$ cat config.mk
export PLATFORM = asap7
export DESIGN_NAME = motor_pwm_ramp_generator_flat
export DESIGN_NICKNAME = d
export VERILOG_FILES = /design/src/rtl/motor_pwm_pkg.sv /design/src/rtl/motor_pwm_ramp_generator_if.sv /design/src/rtl/pwm_slew_limiter.sv /design/src/rtl/motor_pwm_ramp_generator.sv /design/src/flat_wrapper.sv
export SDC_FILE = /design/constraint.sdc
export NUM_CORES = 1
export LEC_CHECK = 0
export ABC_CLOCK_PERIOD_IN_PS = 410
export BUFFER_PORTS_ARGS = -buffer_cell BUFx4_ASAP7_75t_R
export CORE_ASPECT_RATIO = 0.6
export CORE_MARGIN = 2.5
export CORE_UTILIZATION = 40
export CORNER = BC
export DETAILED_ROUTE_END_ITERATION = 10
export GPL_TIMING_DRIVEN = 0
export SLEW_MARGIN = 10
export SYNTH_ARGS = -nofsm -noshare
export SYNTH_HDL_FRONTEND = slang
export SYNTH_HIERARCHICAL = 1
export SYNTH_MINIMUM_KEEP_SIZE = 0
export SYNTH_SLANG_ARGS = --single-unit
$ cat constraint.sdc
# times in ps, capacitances in fF
create_clock -name PWMClock -period 410 [get_ports PWMClock]
set_clock_uncertainty 10 [all_clocks]
set_input_delay 61.5 -clock PWMClock [delete_from_list [all_inputs] [get_ports PWMClock]]
set_output_delay 61.5 -clock PWMClock [all_outputs]
set_load 5 [all_outputs]
$ cat src/rtl/motor_pwm_pkg.sv
// Shared types and default constants for the motor PWM ramp generator.
// The slew-limited soft start/stop is built only when MOTOR_PWM_RAMP_EN is defined.
package motor_pwm_pkg;

    typedef enum logic [1:0] {
        IDLE,
        RAMP,
        RUN,
        FAULT
    } pwm_state_t;

    localparam int PWM_DUTY_W_DEF    = 12;
    localparam int PWM_CNT_W_DEF     = 13;
    localparam int PWM_PERIOD_DEF    = 5611;
    localparam int PWM_OFFSET_DEF    = 1514;
    localparam int PWM_RAMP_STEP_DEF = 64;

endpackage

$ cat src/rtl/motor_pwm_ramp_generator_if.sv
// Command/status bundle between the accelerometer filter side and the PWM generator.
// The master side drives commands; the slave side is the generator.
interface motor_pwm_ramp_generator_if #(
    parameter int DUTY_W = 12
);
    logic              enable;
    logic [DUTY_W-1:0] PWMinput;
    logic              fault_in;
    logic              fault_clr;
    logic              PWMout;
    logic              period_start;
    logic [DUTY_W-1:0] duty_applied;
    logic              fault_latched;

    modport master (
        output enable, PWMinput, fault_in, fault_clr,
        input  PWMout, period_start, duty_applied, fault_latched
    );

    modport slave (
        input  enable, PWMinput, fault_in, fault_clr,
        output PWMout, period_start, duty_applied, fault_latched
    );
endinterface

$ cat src/rtl/pwm_slew_limiter.sv
// Applied-duty register that moves toward target on each update strobe.
// With MOTOR_PWM_RAMP_EN the move is limited to 'step'; otherwise it jumps to target.
module pwm_slew_limiter #(
    parameter int DUTY_W = 12
) (
    input  logic              clk,
    input  logic              rst_n,
    input  logic              clr,
    input  logic              upd,
    input  logic [DUTY_W-1:0] target,
    input  logic [DUTY_W-1:0] step,
    output logic [DUTY_W-1:0] duty,
    output logic [DUTY_W-1:0] duty_nxt
);

`ifdef MOTOR_PWM_RAMP_EN
    logic [DUTY_W-1:0] diff;

    always_comb begin
        diff     = '0;
        duty_nxt = target;
        if (target > duty) begin
            diff = target - duty;
            if (diff > step) duty_nxt = duty + step;
        end else begin
            diff = duty - target;
            if (diff > step) duty_nxt = duty - step;
        end
    end
`else
    logic unused_step;
    assign unused_step = ^step;
    assign duty_nxt    = target;
`endif

    always_ff @(posedge clk or negedge rst_n) begin
        if (!rst_n)   duty <= '0;
        else if (clr) duty <= '0;
        else if (upd) duty <= duty_nxt;
    end

endmodule

$ cat src/rtl/motor_pwm_ramp_generator.sv
// Motor PWM with shadowed duty, start-of-motion floor offset, enable and latched fault.
// Soft start/stop slew limiting is compiled in by defining MOTOR_PWM_RAMP_EN.
module motor_pwm_ramp_generator
    import motor_pwm_pkg::*;
#(
    parameter int DUTY_W    = PWM_DUTY_W_DEF,
    parameter int CNT_W     = PWM_CNT_W_DEF,
    parameter int PERIOD    = PWM_PERIOD_DEF,
    parameter int OFFSET    = PWM_OFFSET_DEF,
    parameter int RAMP_STEP = PWM_RAMP_STEP_DEF
) (
    input logic                       PWMClock,
    input logic                       PWMReset_n,
    motor_pwm_ramp_generator_if.slave bus
);

    // Wide enough for both duty+OFFSET and the counter without overflow.
    localparam int SW = ((DUTY_W > CNT_W) ? DUTY_W : CNT_W) + 1;
    localparam logic [SW-1:0]     PERIOD_S = SW'(PERIOD);
    localparam logic [SW-1:0]     OFF_S    = SW'(OFFSET);
    localparam logic [SW-1:0]     CAP_S    = SW'(PERIOD - OFFSET);
    localparam logic [CNT_W-1:0]  CNT_LAST = CNT_W'(PERIOD - 1);

    pwm_state_t        state, state_nxt;
    logic [CNT_W-1:0]  cnt;
    logic              at_end;
    logic [DUTY_W-1:0] target, tgt_in;
    logic [DUTY_W-1:0] duty, duty_nxt;
    logic [SW-1:0]     sum, cmp;
    logic              clr, upd, active_nxt;
    logic              pwm_q, ps_q;

    assign at_end = (cnt == CNT_LAST);
    assign tgt_in = (SW'(bus.PWMinput) > CAP_S) ? CAP_S[DUTY_W-1:0] : bus.PWMinput;

    // Zero duty stays fully off; the floor only lifts a nonzero command.
    assign sum = SW'(duty) + OFF_S;
    assign cmp = (duty == '0) ? '0 : ((sum > PERIOD_S) ? PERIOD_S : sum);

    pwm_slew_limiter #(.DUTY_W(DUTY_W)) u_slew (
        .clk      (PWMClock),
        .rst_n    (PWMReset_n),
        .clr      (clr),
        .upd      (upd),
        .target   (target),
        .step     (DUTY_W'(RAMP_STEP)),
        .duty     (duty),
        .duty_nxt (duty_nxt)
    );

    always_comb begin
        state_nxt = state;
        clr       = 1'b0;
        upd       = 1'b0;
        case (state)
            IDLE: begin
                clr = 1'b1;
`ifdef MOTOR_PWM_RAMP_EN
                if (bus.enable) state_nxt = RAMP;
`else
                if (bus.enable) state_nxt = RUN;
`endif
            end
            RAMP, RUN: begin
                if (!bus.enable) begin
                    state_nxt = IDLE;
                    clr       = 1'b1;
                end else if (at_end) begin
                    upd = 1'b1;
`ifdef MOTOR_PWM_RAMP_EN
                    state_nxt = (duty_nxt == tgt_in) ? RUN : RAMP;
`else
                    state_nxt = RUN;
`endif
                end
            end
            FAULT: begin
                clr = 1'b1;
                if (bus.fault_clr && !bus.fault_in) state_nxt = IDLE;
            end
            default: state_nxt = IDLE;
        endcase
        // Fault overrides enable changes and the boundary update alike.
        if (bus.fault_in) begin
            state_nxt = FAULT;
            clr       = 1'b1;
            upd       = 1'b0;
        end
    end

    assign active_nxt = (state_nxt == RAMP) || (state_nxt == RUN);

    always_ff @(posedge PWMClock or negedge PWMReset_n) begin
        if (!PWMReset_n) begin
            state  <= IDLE;
            cnt    <= '0;
            target <= '0;
            pwm_q  <= 1'b0;
            ps_q   <= 1'b0;
        end else begin
            state  <= state_nxt;
            cnt    <= at_end ? '0 : cnt + 1'b1;
            ps_q   <= at_end;
            if (at_end) target <= tgt_in;
            // Gate on next state so a fault or disable kills the output at this edge.
            pwm_q  <= active_nxt && (SW'(cnt) < cmp);
        end
    end

    assign bus.PWMout        = pwm_q;
    assign bus.period_start  = ps_q;
    assign bus.duty_applied  = duty;
    assign bus.fault_latched = (state == FAULT);

endmodule

$ cat src/flat_wrapper.sv
// flat-port wrapper written by rule: the top's interface ports become plain ports
module motor_pwm_ramp_generator_flat import motor_pwm_pkg::*;
#(
    parameter int DUTY_W    = PWM_DUTY_W_DEF,
    parameter int CNT_W     = PWM_CNT_W_DEF,
    parameter int PERIOD    = PWM_PERIOD_DEF,
    parameter int OFFSET    = PWM_OFFSET_DEF,
    parameter int RAMP_STEP = PWM_RAMP_STEP_DEF
)
  (PWMClock, PWMReset_n, bus_enable, bus_PWMinput, bus_fault_in, bus_fault_clr, bus_PWMout, bus_period_start, bus_duty_applied, bus_fault_latched);
  motor_pwm_ramp_generator_if #(.DUTY_W(DUTY_W)) bus_i ();
  input logic PWMClock;
  input logic PWMReset_n;
  input wire logic [$bits(bus_i.enable)-1:0] bus_enable;
  input wire logic [$bits(bus_i.PWMinput)-1:0] bus_PWMinput;
  input wire logic [$bits(bus_i.fault_in)-1:0] bus_fault_in;
  input wire logic [$bits(bus_i.fault_clr)-1:0] bus_fault_clr;
  output wire logic [$bits(bus_i.PWMout)-1:0] bus_PWMout;
  output wire logic [$bits(bus_i.period_start)-1:0] bus_period_start;
  output wire logic [$bits(bus_i.duty_applied)-1:0] bus_duty_applied;
  output wire logic [$bits(bus_i.fault_latched)-1:0] bus_fault_latched;
  assign bus_i.enable = bus_enable;
  assign bus_i.PWMinput = bus_PWMinput;
  assign bus_i.fault_in = bus_fault_in;
  assign bus_i.fault_clr = bus_fault_clr;
  assign bus_PWMout = bus_i.PWMout;
  assign bus_period_start = bus_i.period_start;
  assign bus_duty_applied = bus_i.duty_applied;
  assign bus_fault_latched = bus_i.fault_latched;
  motor_pwm_ramp_generator #(.DUTY_W(DUTY_W), .CNT_W(CNT_W), .PERIOD(PERIOD), .OFFSET(OFFSET), .RAMP_STEP(RAMP_STEP)) u_core (.PWMClock(PWMClock), .PWMReset_n(PWMReset_n), .bus(bus_i));
endmodule
==> results.rst, run 1 <==
.. list-table::
   :header-rows: 1

   * - Metric
     - Value
   * - Status
     - complete, no violations
   * - Count of nets after finishing
     - around 380
   * - Combined buffer and inverter count along the critical path
     - 2
   * - Number of diodes
     - 0
   * - Total congestion overflow after global routing
     - 0
   * - Boundary Pins
     - 32
   * - Worst rel slew slack
     - 72.8%
   * - Final clock period utilization by the worst path
     - 70.9%
   * - Final total negative setup slack
     - 0 ps
   * - M3 layer usage reported by global route
     - roughly 6.7%
   * - Standby leakage power
     - roughly 29 nW
   * - Number of port buffers
     - 31
   * - Clock insertion delay at the later pin of the skew report
     - 43 ps
   * - Max Transition Viols Final
     - 0
   * - Final Setup Violations
     - 0
   * - Worst endpoint required time
     - ~430 ps
   * - # resized after CTS
     - 0
   * - Final wirelength
     - 790 µm
   * - Number of sinks on the clock net
     - 41
   * - HPWL after detailed placement
     - 606 µm
   * - Category of the worst setup path launch point
     - register
   * - Vertical extent of the die
     - 12.6 µm
   * - Chain of cells forming the critical path
     - OR3x1, OR5x1, OR3x1, BUFx2, NOR2x1, BUFx6f, NAND2x1, AOI21x1
   * - Gpl congestion
     - 0.551
   * - Final Hold Viols
     - 0
   * - Cell area after synthesis
     - 38.4 µm²
   * - Initial core utilization
     - a little over two fifths
   * - Fin area
     - between 40 and 50 µm²
   * - Number of buffers added by the clock tree synthesis step
     - 5
   * - Slowest library cell on the worst path
     - DFFASRHQNx1_ASAP7_75t_R
   * - Pin count of the biggest net entering global routing
     - 42
   * - Growth of design area from synthesis to finish
     - 19.4%
   * - Clock root buffer master
     - BUFx4_ASAP7_75t_R
   * - Clock tree buffer depth
     - 2
   * - Max stage delay on crit path
     - 60 ps
   * - Cell area reported after detailed placement
     - ~45 µm²
   * - Number of global-route vias before repair
     - 2,419
   * - Maximum fanout along the worst path
     - 10
   * - Setup repair bufs after CTS
     - 0
   * - Cell with the most instances on the worst path
     - OR3x1_ASAP7_75t_R
   * - Max Clk Rate
     - 3.44 GHz
   * - Wirelength per Cell
     - 1.89 µm
   * - CTS tree
     - done
   * - Startpoint of the worst register-to-register path
     - u_core/cnt[5]
   * - Tot GR Track Use
     - between 4 and 5%
   * - Busiest grt layer
     - M2
   * - Min Tclk post-route
     - 291 ps
   * - Slew at the pin closest to its max-slew limit
     - 87.1 ps
   * - Warnings, synthesis
     - 34
   * - Inst Count DP
     - around 410
   * - Overall Power
     - 226 µW
   * - Total DRC errors in the routed layout
     - 0
   * - Worst Path Arrival
     - ~310 ps
   * - Hold Path Class
     - in2async
   * - Fraction of final layout cells sized beyond drive strength 1
     - about 36%
   * - Hold-fix buffer count after cts
     - 0
   * - PwrDens
     - roughly 5000 nW/µm²
   * - Final antenna-violating net count
     - 0
   * - Clock-pin slew of the registers on the worst-case setup and hold paths
     - 20 ps
   * - M4 global-route usage
     - between 2 and 2.5%
   * - M2 GRT Util
     - 11.5%
   * - Category of the critical setup timing path
     - reg2reg
   * - Maximum resistive drop on vdd
     - 1.78 mV
   * - Mapped Avg Cell Area
     - 0.134 µm²
   * - Number of detailed-routing iterations run before antenna repair
     - 3
   * - Non-filler cells in the finished layout
     - 417
   * - Kind of capture point of the worst setup path
     - register
   * - Core ar.
     - 91.7 µm²
   * - RSZ-0062 raised after global routing
     - false
   * - H-tree depth
     - 2
   * - Max Cap Violations
     - 0
   * - Number of rows in the core area
     - 27
   * - Total number of vias
     - 2,718
   * - DR iter-0 viols
     - 78
   * - Die Width
     - 17.7 µm
   * - Largest delay contributor family on the critical path
     - simple AND/OR/NAND/NOR gates
   * - Die area
     - 222 µm²
   * - Via density
     - 6.52
   * - First-pass GRT wire length
     - 1250 µm
   * - Critical path startpoint
     - u_core/cnt[5]
   * - Number of standard cells after synthesis
     - 286
   * - Final Hold Slack
     - 19.2 ps
-- flip-flops by register name, summed over array words and instances, names as in the netlist --
signal	flops
u_core/state	2
u_core/bus.PWMout	1
u_core/bus.period_start	1
u_core/target	12
u_core/cnt	13
u_core/u_slew/duty	12
-- per-stage QoR --
stage | setup WS, ps | utilization (%)
5_1_grt | 111 | 50.0
4_1_cts | 121 | 50.0
2_1_floorplan | 156 | -
3_3_place_gp | 126 | 48.9
3_5_place_dp | 125 | 48.9
6_report | 119 | 50.0
-- metal layers --
layer	up-vias	routed length (µm)
M2	1547	384
M1	1048	-
M7	-	0
M6	0	0
M3	101	305
M5	0	23
M4	22	77
-- report_power, final --
group	switching, mW	internal, mW	total (mW)
sequential	0.000962	0.0875	0.0885
clock	0.0546	0.0636	0.118
combinational	0.0117	0.00784	0.0196
-- cells in the final DEF, fill, tap and decap left out, types with 3 or more instances in the layout --
cell type	count
INVx1_ASAP7_75t_R	44
DFFASRHQNx1_ASAP7_75t_R	41
TIEHIx1_ASAP7_75t_R	41
BUFx4_ASAP7_75t_R	36
AO21x1_ASAP7_75t_R	27
NAND2x1_ASAP7_75t_R	23
AND2x2_ASAP7_75t_R	19
OR2x2_ASAP7_75t_R	17
AOI21x1_ASAP7_75t_R	13
AND3x1_ASAP7_75t_R	10
XNOR2x2_ASAP7_75t_R	9
OR3x1_ASAP7_75t_R	7
OA21x2_ASAP7_75t_R	7
NOR2x1_ASAP7_75t_R	6
AO221x1_ASAP7_75t_R	6
BUFx3_ASAP7_75t_R	5
OA211x2_ASAP7_75t_R	5
OR4x1_ASAP7_75t_R	4
BUFx6f_ASAP7_75t_R	4
OR3x4_ASAP7_75t_R	4
XOR2x2_ASAP7_75t_R	4
OR2x4_ASAP7_75t_R	4
BUFx2_ASAP7_75t_R	3
-- path summary, 6_finish.rpt --
kind,slack (ps),endpoint,cells past startpoint
max,119,u_core/u_slew/duty[7],8
min,19,u_core/cnt[11],1
max reg2reg,119,u_core/u_slew/duty[7],8
min reg2reg,39,u_core/target[9],2
max in group asynchronous,347,u_core/target[5],1
min in group PWMClock,26,u_core/state[0],2
-- area by class of cell --
| type | count | area (µm²) |
|---|---|---|
| tie | 41 | 1.79 |
| clock inverter | 1 | 0.0875 |
| tap | 54 | 1.57 |
| buffer | 12 | 1.24 |
| sequential | 41 | 15.5 |
| clock buffer | 7 | 0.977 |
| inverter | 44 | 1.92 |
| timing repair buffer | 31 | 3.16 |
| fill | 495 | 45.8 |
| multi-input combinational | 186 | 19.6 |
Note: power is estimated with default switching activity, not from simulation.
==> run 2, diff against run 1 <==
ABC_AREA = 1   (was not set)
ABC_CLOCK_PERIOD_IN_PS = 270   (was 410)
clock period = 270 ps   (was 410 ps; I/O delays follow)
==> run 2 against run 1 <==
Effect of this change: via count down 0.11%; synthesized cell count up 7.0%; area after synthesis up 5.0%; core utilization down 0.53 points; worst hold slack worse by 17 ps; flip-flop and latch count unchanged; non-clock buffer count unchanged; maximum frequency up 15%; largest cell class unchanged; setup slack worse by 100 ps.
==> results.rst, run 2 <==
.. list-table::
   :header-rows: 1

   * - Metric
     - Value
   * - Status
     - complete, no violations
   * - Total number of vias
     - 2,715 (-0.11%)
   * - Final antenna-violating net count
     - 0 (unchanged)
   * - Via density
     - 6.11 (-6.2%)
   * - RR Endpoint
     - u_core/bus.PWMout
   * - Boundary Pins
     - 32 (unchanged)
   * - Cell area after synthesis
     - 40.4 µm² (+5.0%)
   * - Final total negative setup slack
     - 0 ps (unchanged)
   * - Number of detailed-routing iterations run before antenna repair
     - 2 (-1)
   * - WHS Path Cells
     - 2
   * - Number of rows in the core area
     - 28 (+3.7%)
   * - Worst endpoint required time
     - 290 ps (-140 ps)
   * - Cell with the most instances on the worst path
     - AOI21x1_ASAP7_75t_R
   * - Maximum fanout along the worst path
     - 7 (-3)
   * - # resized after CTS
     - 0 (unchanged)
   * - Inst Count DP
     - 431 (+5.4%)
   * - Growth of design area from synthesis to finish
     - 19.7%
   * - Mapped Avg Cell Area
     - 0.132 µm² (-1.9%)
   * - Fraction of final layout cells sized beyond drive strength 1
     - 22.7% (-13 points)
   * - Max Transition Viols Final
     - 0 (unchanged)
   * - Count of cells along the worst register-to-register path
     - 11 (+3)
   * - Final worst slack
     - 17.4 ps (-102 ps)
   * - Worst Path Arrival
     - 273 ps (-38 ps)
   * - Wirelength per Cell
     - 1.79 µm (-5.5%)
   * - Number of global-route vias before repair
     - 2,470 (+2.1%)
   * - Kind of capture point of the worst setup path
     - register
   * - Switching power summed over all nets
     - 105 µW (+56%)
   * - Vertical extent of the die
     - 12.8 µm (+1.5%)
   * - DR iter-0 viols
     - 66 (-15%)
   * - Max Clk Rate
     - 3.96 GHz (+15%)
   * - Chain of cells forming the critical path
     - INVx1, NAND2x2, AOI21x1, BUFx3, OAI21x1, AOI21x1, XOR2x2, NOR2x2, NAND3x1, NAND2x1, AOI21x1
   * - Tot GR Track Use
     - 4.31% (-0.050 points)
   * - Number of diodes
     - 0 (unchanged)
   * - Number of flip-flops in the largest register
     - 13 (unchanged)
   * - Category of the critical setup timing path
     - reg2reg
   * - Clock-pin slew of the registers on the worst-case setup and hold paths
     - 21 ps (about the same)
   * - Combinational cell fraction of total power
     - 9.5% (+0.9 points)
   * - Clock root buffer master
     - BUFx4_ASAP7_75t_R
   * - HPWL after detailed placement
     - 622 µm (+2.6%)
   * - Worst min-delay path startpoint
     - bus_PWMinput[9]
   * - Die area
     - 230 µm² (+3.3%)
   * - PwrDens
     - 7200 nW/µm² (+46%)
   * - Number of buffers added by the clock tree synthesis step
     - 5 (unchanged)
   * - Slew at the pin closest to its max-slew limit
     - 87.7 ps (+0.584 ps)
   * - Min Tclk post-route
     - 253 ps (-37.9 ps)
   * - RSZ-0062 raised after global routing
     - false
   * - Warnings, synthesis
     - 34 (unchanged)
   * - Pin count of the biggest net entering global routing
     - 42 (unchanged)
   * - Total congestion overflow after global routing
     - 0 (unchanged)
   * - Clk pwr share
     - 51.9% (-0.4 points)
   * - Highest-count cells in the layout ignoring fill and taps
     - INVx1_ASAP7_75t_R (57), NAND2x1_ASAP7_75t_R (41), DFFASRHQNx1_ASAP7_75t_R (41), TIEHIx1_ASAP7_75t_R (41), NOR2x1_ASAP7_75t_R (37)
   * - CTS tree
     - done
   * - Most frequent standard cell in the layout excluding fill and tap cells
     - INVx1_ASAP7_75t_R
   * - Slowest library cell on the worst path
     - DFFASRHQNx1_ASAP7_75t_R
   * - Initial core utilization
     - 41.4% (-0.54 points)
   * - Overall Power
     - 348 µW (+54%)
   * - Max Cap Violations
     - 0 (unchanged)
   * - Category of the worst setup path launch point
     - register
   * - Non-filler cells in the finished layout
     - 444 (+6.5%)
   * - Clock insertion delay at the later pin of the skew report
     - 44 ps (about the same)
   * - Number of sinks on the clock net
     - 41 (unchanged)
   * - Post-Place Worst Slack
     - 9.91 ps (-115 ps)
   * - Standby leakage power
     - 27.4 nW (-4.2%)
   * - Biggest regs
     - u_core/cnt (13), u_core/target (12), u_core/u_slew/duty (12)
   * - Hold Path Class
     - in2reg
   * - Number of port buffers
     - 31 (unchanged)
   * - Core ar.
     - 97.6 µm² (+6.4%)
   * - Final clock period utilization by the worst path
     - 93.6% (+23 points)
   * - Final Hold Viols
     - 0 (unchanged)
   * - First-pass GRT wire length
     - 1270 µm (+1.7%)
   * - Final Setup Violations
     - 0 (unchanged)
   * - Number of standard cells after synthesis
     - 306 (+7.0%)
   * - Final Hold Slack
     - 2.61 ps (-16.6 ps)
   * - Maximum resistive drop on vdd
     - 2.56 mV (+44%)
   * - Cell area reported after detailed placement
     - 46.8 µm² (+4.4%)
   * - Top reg by flops
     - u_core/cnt
   * - Count of nets after finishing
     - 404 (+6.6%)
   * - Minimum setup slack among reg-to-reg paths
     - 17 ps (-102 ps)
   * - Endpoint of the worst hold-timing path
     - u_core/target[9]
   * - Share of the core filled with cells
     - 49.5% (-0.53 points)
   * - Fin area
     - 48.3 µm² (+5.2%)
   * - Die Width
     - 18.0 µm (+1.8%)
   * - Worst rel slew slack
     - 72.6% (-0.18 points)
   * - Max stage delay on crit path
     - 41 ps (-19 ps)
   * - Gpl congestion
     - 0.555 (+0.76%)
   * - Share of total power in sequential cells
     - 38.6% (-0.5 points)
   * - Startpoint of the worst register-to-register path
     - u_core/u_slew/duty[1]
   * - Clock tree buffer depth
     - 2 (unchanged)
   * - Switching power share of the total
     - 30.3% (+0.52 points)
   * - H-tree depth
     - 2 (unchanged)
   * - Total DRC errors in the routed layout
     - 0 (unchanged)
   * - Internal power contribution
     - 242 µW (+53%)
   * - Final wirelength
     - 795 µm (+0.63%)
## run 2: cell types whose count changed in the layout (fill, tap and decap cells not counted), moves of 5 or more
cell,previous run,this run
NOR2x1_ASAP7_75t_R,6,37
NAND2x1_ASAP7_75t_R,23,41
AND2x2_ASAP7_75t_R,19,2
OR2x2_ASAP7_75t_R,17,1
INVx1_ASAP7_75t_R,44,57
NAND3x1_ASAP7_75t_R,1,10
OAI21x1_ASAP7_75t_R,2,11
XOR2x2_ASAP7_75t_R,4,12
AO221x1_ASAP7_75t_R,6,0
AOI21x1_ASAP7_75t_R,13,19
XNOR2x2_ASAP7_75t_R,9,3
AO21x1_ASAP7_75t_R,27,22
OA211x2_ASAP7_75t_R,5,0
OR3x1_ASAP7_75t_R,7,2
## run 2: worst max path at each step
stage	from	endpoint	slack, ps	cells past startpoint
global route	u_core/u_slew/duty[1]	u_core/bus.PWMout	8	11
finish	u_core/u_slew/duty[1]	u_core/bus.PWMout	17	11
global placement	u_core/u_slew/duty[1]	u_core/bus.PWMout	10	11
floorplan	u_core/u_slew/duty[1]	u_core/bus.PWMout	14	11
detailed placement	u_core/u_slew/duty[1]	u_core/bus.PWMout	10	11
CTS	u_core/u_slew/duty[1]	u_core/bus.PWMout	6	11
## run 2: power by group through the flow
stage          Clock [mW]  Sequential, mW  Combinational (mW)
2_1_floorplan           0           0.138              0.0173
3_3_place_gp            0           0.139              0.0326
3_5_place_dp            0           0.139              0.0326
4_1_cts             0.181           0.134              0.0330
5_1_grt             0.189           0.134              0.0350
6_report            0.180           0.134              0.0330
## run 2: layout make-up
| cell class | count | area [µm²] |
|---|---|---|
| Buffer | 7 | 0.889 |
| Inverter | 60 | 2.70 |
| Clock inverter | 1 | 0.0875 |
| Tap cell | 56 | 1.63 |
| Clock buffer | 7 | 0.977 |
| Tie cell | 41 | 1.79 |
| Fill cell | 540 | 49.3 |
| Sequential cell | 41 | 15.5 |
| Timing Repair Buffer | 36 | 3.59 |
| Multi-Input combinational cell | 195 | 21.1 |
## run 2: worst max-delay path, delay by kind of cell, from the launching register on
family	cells	cell delay, ps
XOR/XNOR	1	30
flip-flops	1	41
AO/OA/AOI/OAI	4	61
AND/OR/NAND/NOR	4	47
buffers and inverters	2	48
## run 2: layer usage
layer	wire length (µm)	share of wire, %	vias to the layer above	global-route usage [%]
M6	0	0	0	0
M7	0	0	-	0
M3	322	41	107	6.97
M4	76	9.6	21	2.32
M5	15	1.9	0	0.814
M1	-	-	1067	-
M2	380	48	1520	11.0
## run 2: repair_timing
action / in CTS / in global routing
endpoints found under the setup margin: 0 / 1
hold buffers: 1 / 0
hold endpoints to repair: 1 / 0
setup buffers: 0 / 4
==> run 3, diff against run 2 <==
PLACE_DENSITY = 0.64   (was not set)
==> run 3 against run 2 <==
Effect of this change: combinational power hardly changed; setup slack better by 1.5 ps; first-iteration DRC count fell by 33%; highest routed layer unchanged; critical path type unchanged; clock power down 24%; flip-flop and latch count did not move; count of clock-buffer cells in the layout down 1; register-to-register slack barely moved.
==> results.rst, run 3 (synthesis gave the netlist of run 2 again) <==
.. list-table::
   :header-rows: 1

   * - Metric
     - Value
   * - Biggest regs
     - u_core/cnt (13), u_core/target (12), u_core/u_slew/duty (12)
   * - RSZ-0062 raised after global routing
     - false
   * - Gpl congestion
     - 0.538 (-3.2%)
   * - Most frequent standard cell in the layout excluding fill and tap cells
     - INVx1_ASAP7_75t_R
   * - Area occupied by registers
     - 15.5 µm² (unchanged)
   * - Final worst slack
     - 18.8 ps (+1.47 ps)
   * - Overall Power
     - 304 µW (-12%)
   * - First-pass GRT wire length
     - 1190 µm (-6.1%)
   * - Clk pwr share
     - 45.0% (-6.9 points)
   * - Die Width
     - 18.0 µm (unchanged)
   * - Status
     - complete, no violations
   * - Worst Path Arrival
     - 271 ps (-2 ps)
   * - Die area
     - 230 µm² (unchanged)
   * - Switching power summed over all nets
     - 104 µW (-1.1%)
   * - HPWL after detailed placement
     - 608 µm (-2.2%)
   * - Max Cap Violations
     - 0 (unchanged)
   * - Total congestion overflow after global routing
     - 0 (unchanged)
   * - Switching power share of the total
     - 34.2% (+3.9 points)
   * - Kind of capture point of the worst setup path
     - register
   * - Fraction of final layout cells sized beyond drive strength 1
     - 22.7% (unchanged)
   * - Max stage delay on crit path
     - 40 ps (about the same)
   * - Standby leakage power
     - 27.0 nW (-1.3%)
   * - Final wirelength
     - 748 µm (-5.9%)
   * - Minimum setup slack among reg-to-reg paths
     - 19 ps (about the same)
   * - Pin count of the biggest net entering global routing
     - 42 (unchanged)
   * - Growth of design area from synthesis to finish
     - 18.9%
   * - Slowest library cell on the worst path
     - DFFASRHQNx1_ASAP7_75t_R
   * - Category of the critical setup timing path
     - reg2reg
   * - Combinational cell fraction of total power
     - 10.8% (+1.3 points)
   * - Area taken by multi-input logic gates
     - 21.1 µm² (unchanged)
   * - Wirelength per Cell
     - 1.68 µm (-5.9%)
   * - Clock-pin slew of the registers on the worst-case setup and hold paths
     - 20 ps (about the same)
   * - Number of diodes
     - 0 (unchanged)
   * - Total number of vias
     - 2,625 (-3.3%)
   * - Final Setup Violations
     - 0 (unchanged)
   * - PwrDens
     - 6340 nW/µm² (-12%)
   * - Via density
     - 5.91 (-3.3%)
   * - Share of total power in sequential cells
     - 44.1% (+5.5 points)
   * - Boundary Pins
     - 32 (unchanged)
   * - Number of flip-flops in the largest register
     - 13 (unchanged)
   * - Final total negative setup slack
     - 0 ps (unchanged)
   * - Clock root buffer master
     - BUFx4_ASAP7_75t_R
   * - Slew at the pin closest to its max-slew limit
     - 83.1 ps (-4.56 ps)
   * - Initial core utilization
     - 41.4% (unchanged)
   * - Maximum fanout along the worst path
     - 6 (-1)
   * - Worst rel slew slack
     - 74.0% (+1.4 points)
   * - Number of port buffers
     - 31 (unchanged)
   * - Number of global-route vias before repair
     - 2,452 (-0.73%)
   * - Clock tree buffer depth
     - 2 (unchanged)
   * - Total DRC errors in the routed layout
     - 0 (unchanged)
   * - Hold Path Class
     - in2reg
   * - Final Hold Viols
     - 0 (unchanged)
   * - Chain of cells forming the critical path
     - INVx1, NAND2x2, AOI21x1, BUFx3, OAI21x1, AOI21x1, XOR2x2, NOR2x2, NAND3x1, NAND2x1, AOI21x1
   * - Number of detailed-routing iterations run before antenna repair
     - 2 (unchanged)
   * - Top reg by flops
     - u_core/cnt
   * - Cell with the most instances on the worst path
     - AOI21x1_ASAP7_75t_R
   * - Highest-count cells in the layout ignoring fill and taps
     - INVx1_ASAP7_75t_R (57), NAND2x1_ASAP7_75t_R (41), DFFASRHQNx1_ASAP7_75t_R (41), TIEHIx1_ASAP7_75t_R (41), NOR2x1_ASAP7_75t_R (37)
   * - Vertical extent of the die
     - 12.8 µm (unchanged)
   * - Max Clk Rate
     - 3.98 GHz (+0.59%)
   * - Max Transition Viols Final
     - 0 (unchanged)
   * - Number of sinks on the clock net
     - 41 (unchanged)
   * - # resized after CTS
     - 0 (unchanged)
   * - CTS tree
     - done
   * - Number of rows in the core area
     - 28 (unchanged)
   * - Number of buffers added by the clock tree synthesis step
     - 5 (unchanged)
   * - Core ar.
     - 97.6 µm² (unchanged)
   * - DR iter-0 viols
     - 44 (-33%)
   * - Final antenna-violating net count
     - 0 (unchanged)
   * - Maximum resistive drop on vdd
     - 2.33 mV (-9.3%)
   * - Internal power contribution
     - 200 µW (-17%)
   * - Tot GR Track Use
     - 4.07% (-0.24 points)
   * - Worst endpoint required time
     - 290 ps (about the same)
   * - Count of nets after finishing
     - 404 (unchanged)
   * - Count of fill cells added during filler insertion
     - 542 (+0.37%)
   * - Post-Place Worst Slack
     - 10.9 ps (+0.971 ps)
   * - Min Tclk post-route
     - 251 ps (-1.47 ps)
   * - Final clock period utilization by the worst path
     - 93.0% (-0.54 points)
   * - H-tree depth
     - 2 (unchanged)
   * - Clock insertion delay at the later pin of the skew report
     - 43 ps (about the same)
   * - Category of the worst setup path launch point
     - register
[run 3: area by class of cell]
type	instances	area share, %
multi-input cells	195	44.0
well taps	56	3.40
tie cells	41	3.74
plain buffers	7	1.85
repair buffers	36	7.47
flip-flops and latches	41	32.4
clock inverters	2	0.365
inverters	60	5.62
clock buffers	6	1.22
[run 3: critical path, delay by kind of cell (launching register included)]
kind | cells | cell delay (ps)
compound gates | 4 | 60
buf+inv | 2 | 47
xor+xnor | 1 | 30
simple gates | 4 | 46
flops | 1 | 40
[run 3: repair_timing]
item,4_1_cts,5_1_grt
endpoints found under the hold margin,0,3
hold buffers,0,1
setup buffers,0,4
endpoints found under the setup margin,0,1
[run 3: final timing paths]
| path | from | end | cells after the start |
|---|---|---|---|
| hold reg to reg | u_core/target[2] | u_core/u_slew/duty[2] | 3 |
| min in group asynchronous | PWMReset_n | u_core/state[0] | 2 |
| setup / recovery | u_core/u_slew/duty[1] | u_core/bus.PWMout | 11 |
| max in group asynchronous | PWMReset_n | u_core/u_slew/duty[6] | 2 |
| hold / removal | bus_PWMinput[0] | u_core/target[0] | 2 |
| setup reg to reg | u_core/u_slew/duty[1] | u_core/bus.PWMout | 11 |
[run 3: power by group through the flow]
stage,combinational [mW],clock [mW],sequential [mW]
2_1_floorplan,0.0173,0,0.138
3_3_place_gp,0.0325,0,0.138
3_5_place_dp,0.0327,0,0.138
4_1_cts,0.0327,0.139,0.134
5_1_grt,0.0350,0.146,0.134
6_report,0.0329,0.137,0.134
[run 3: stage by stage]
step | cells | hold WS (ps) | utilization [%] | cell area [µm²]
CTS | 439 | 0.276 | 48.8 | 47.6
detailed placement | 431 | 42.9 | 48.0 | 46.8
floorplan | 344 | 13.6 | - | 42.0
global route | 444 | 0.545 | 49.2 | 48.0
global placement | 431 | 42.9 | 48.0 | 46.8
finish | 444 | 2.32 | 49.2 | 48.0
[run 3: layer usage]
metal  GRT usage (%)  up-vias  routed length (µm)
M2              9.80     1451                 337
M6                 0        0                   0
M4              2.15       20                  73
M7                 0        -                   0
M1                 -     1066                   -
M5              1.01        0                  20
M3              7.00       88                 317
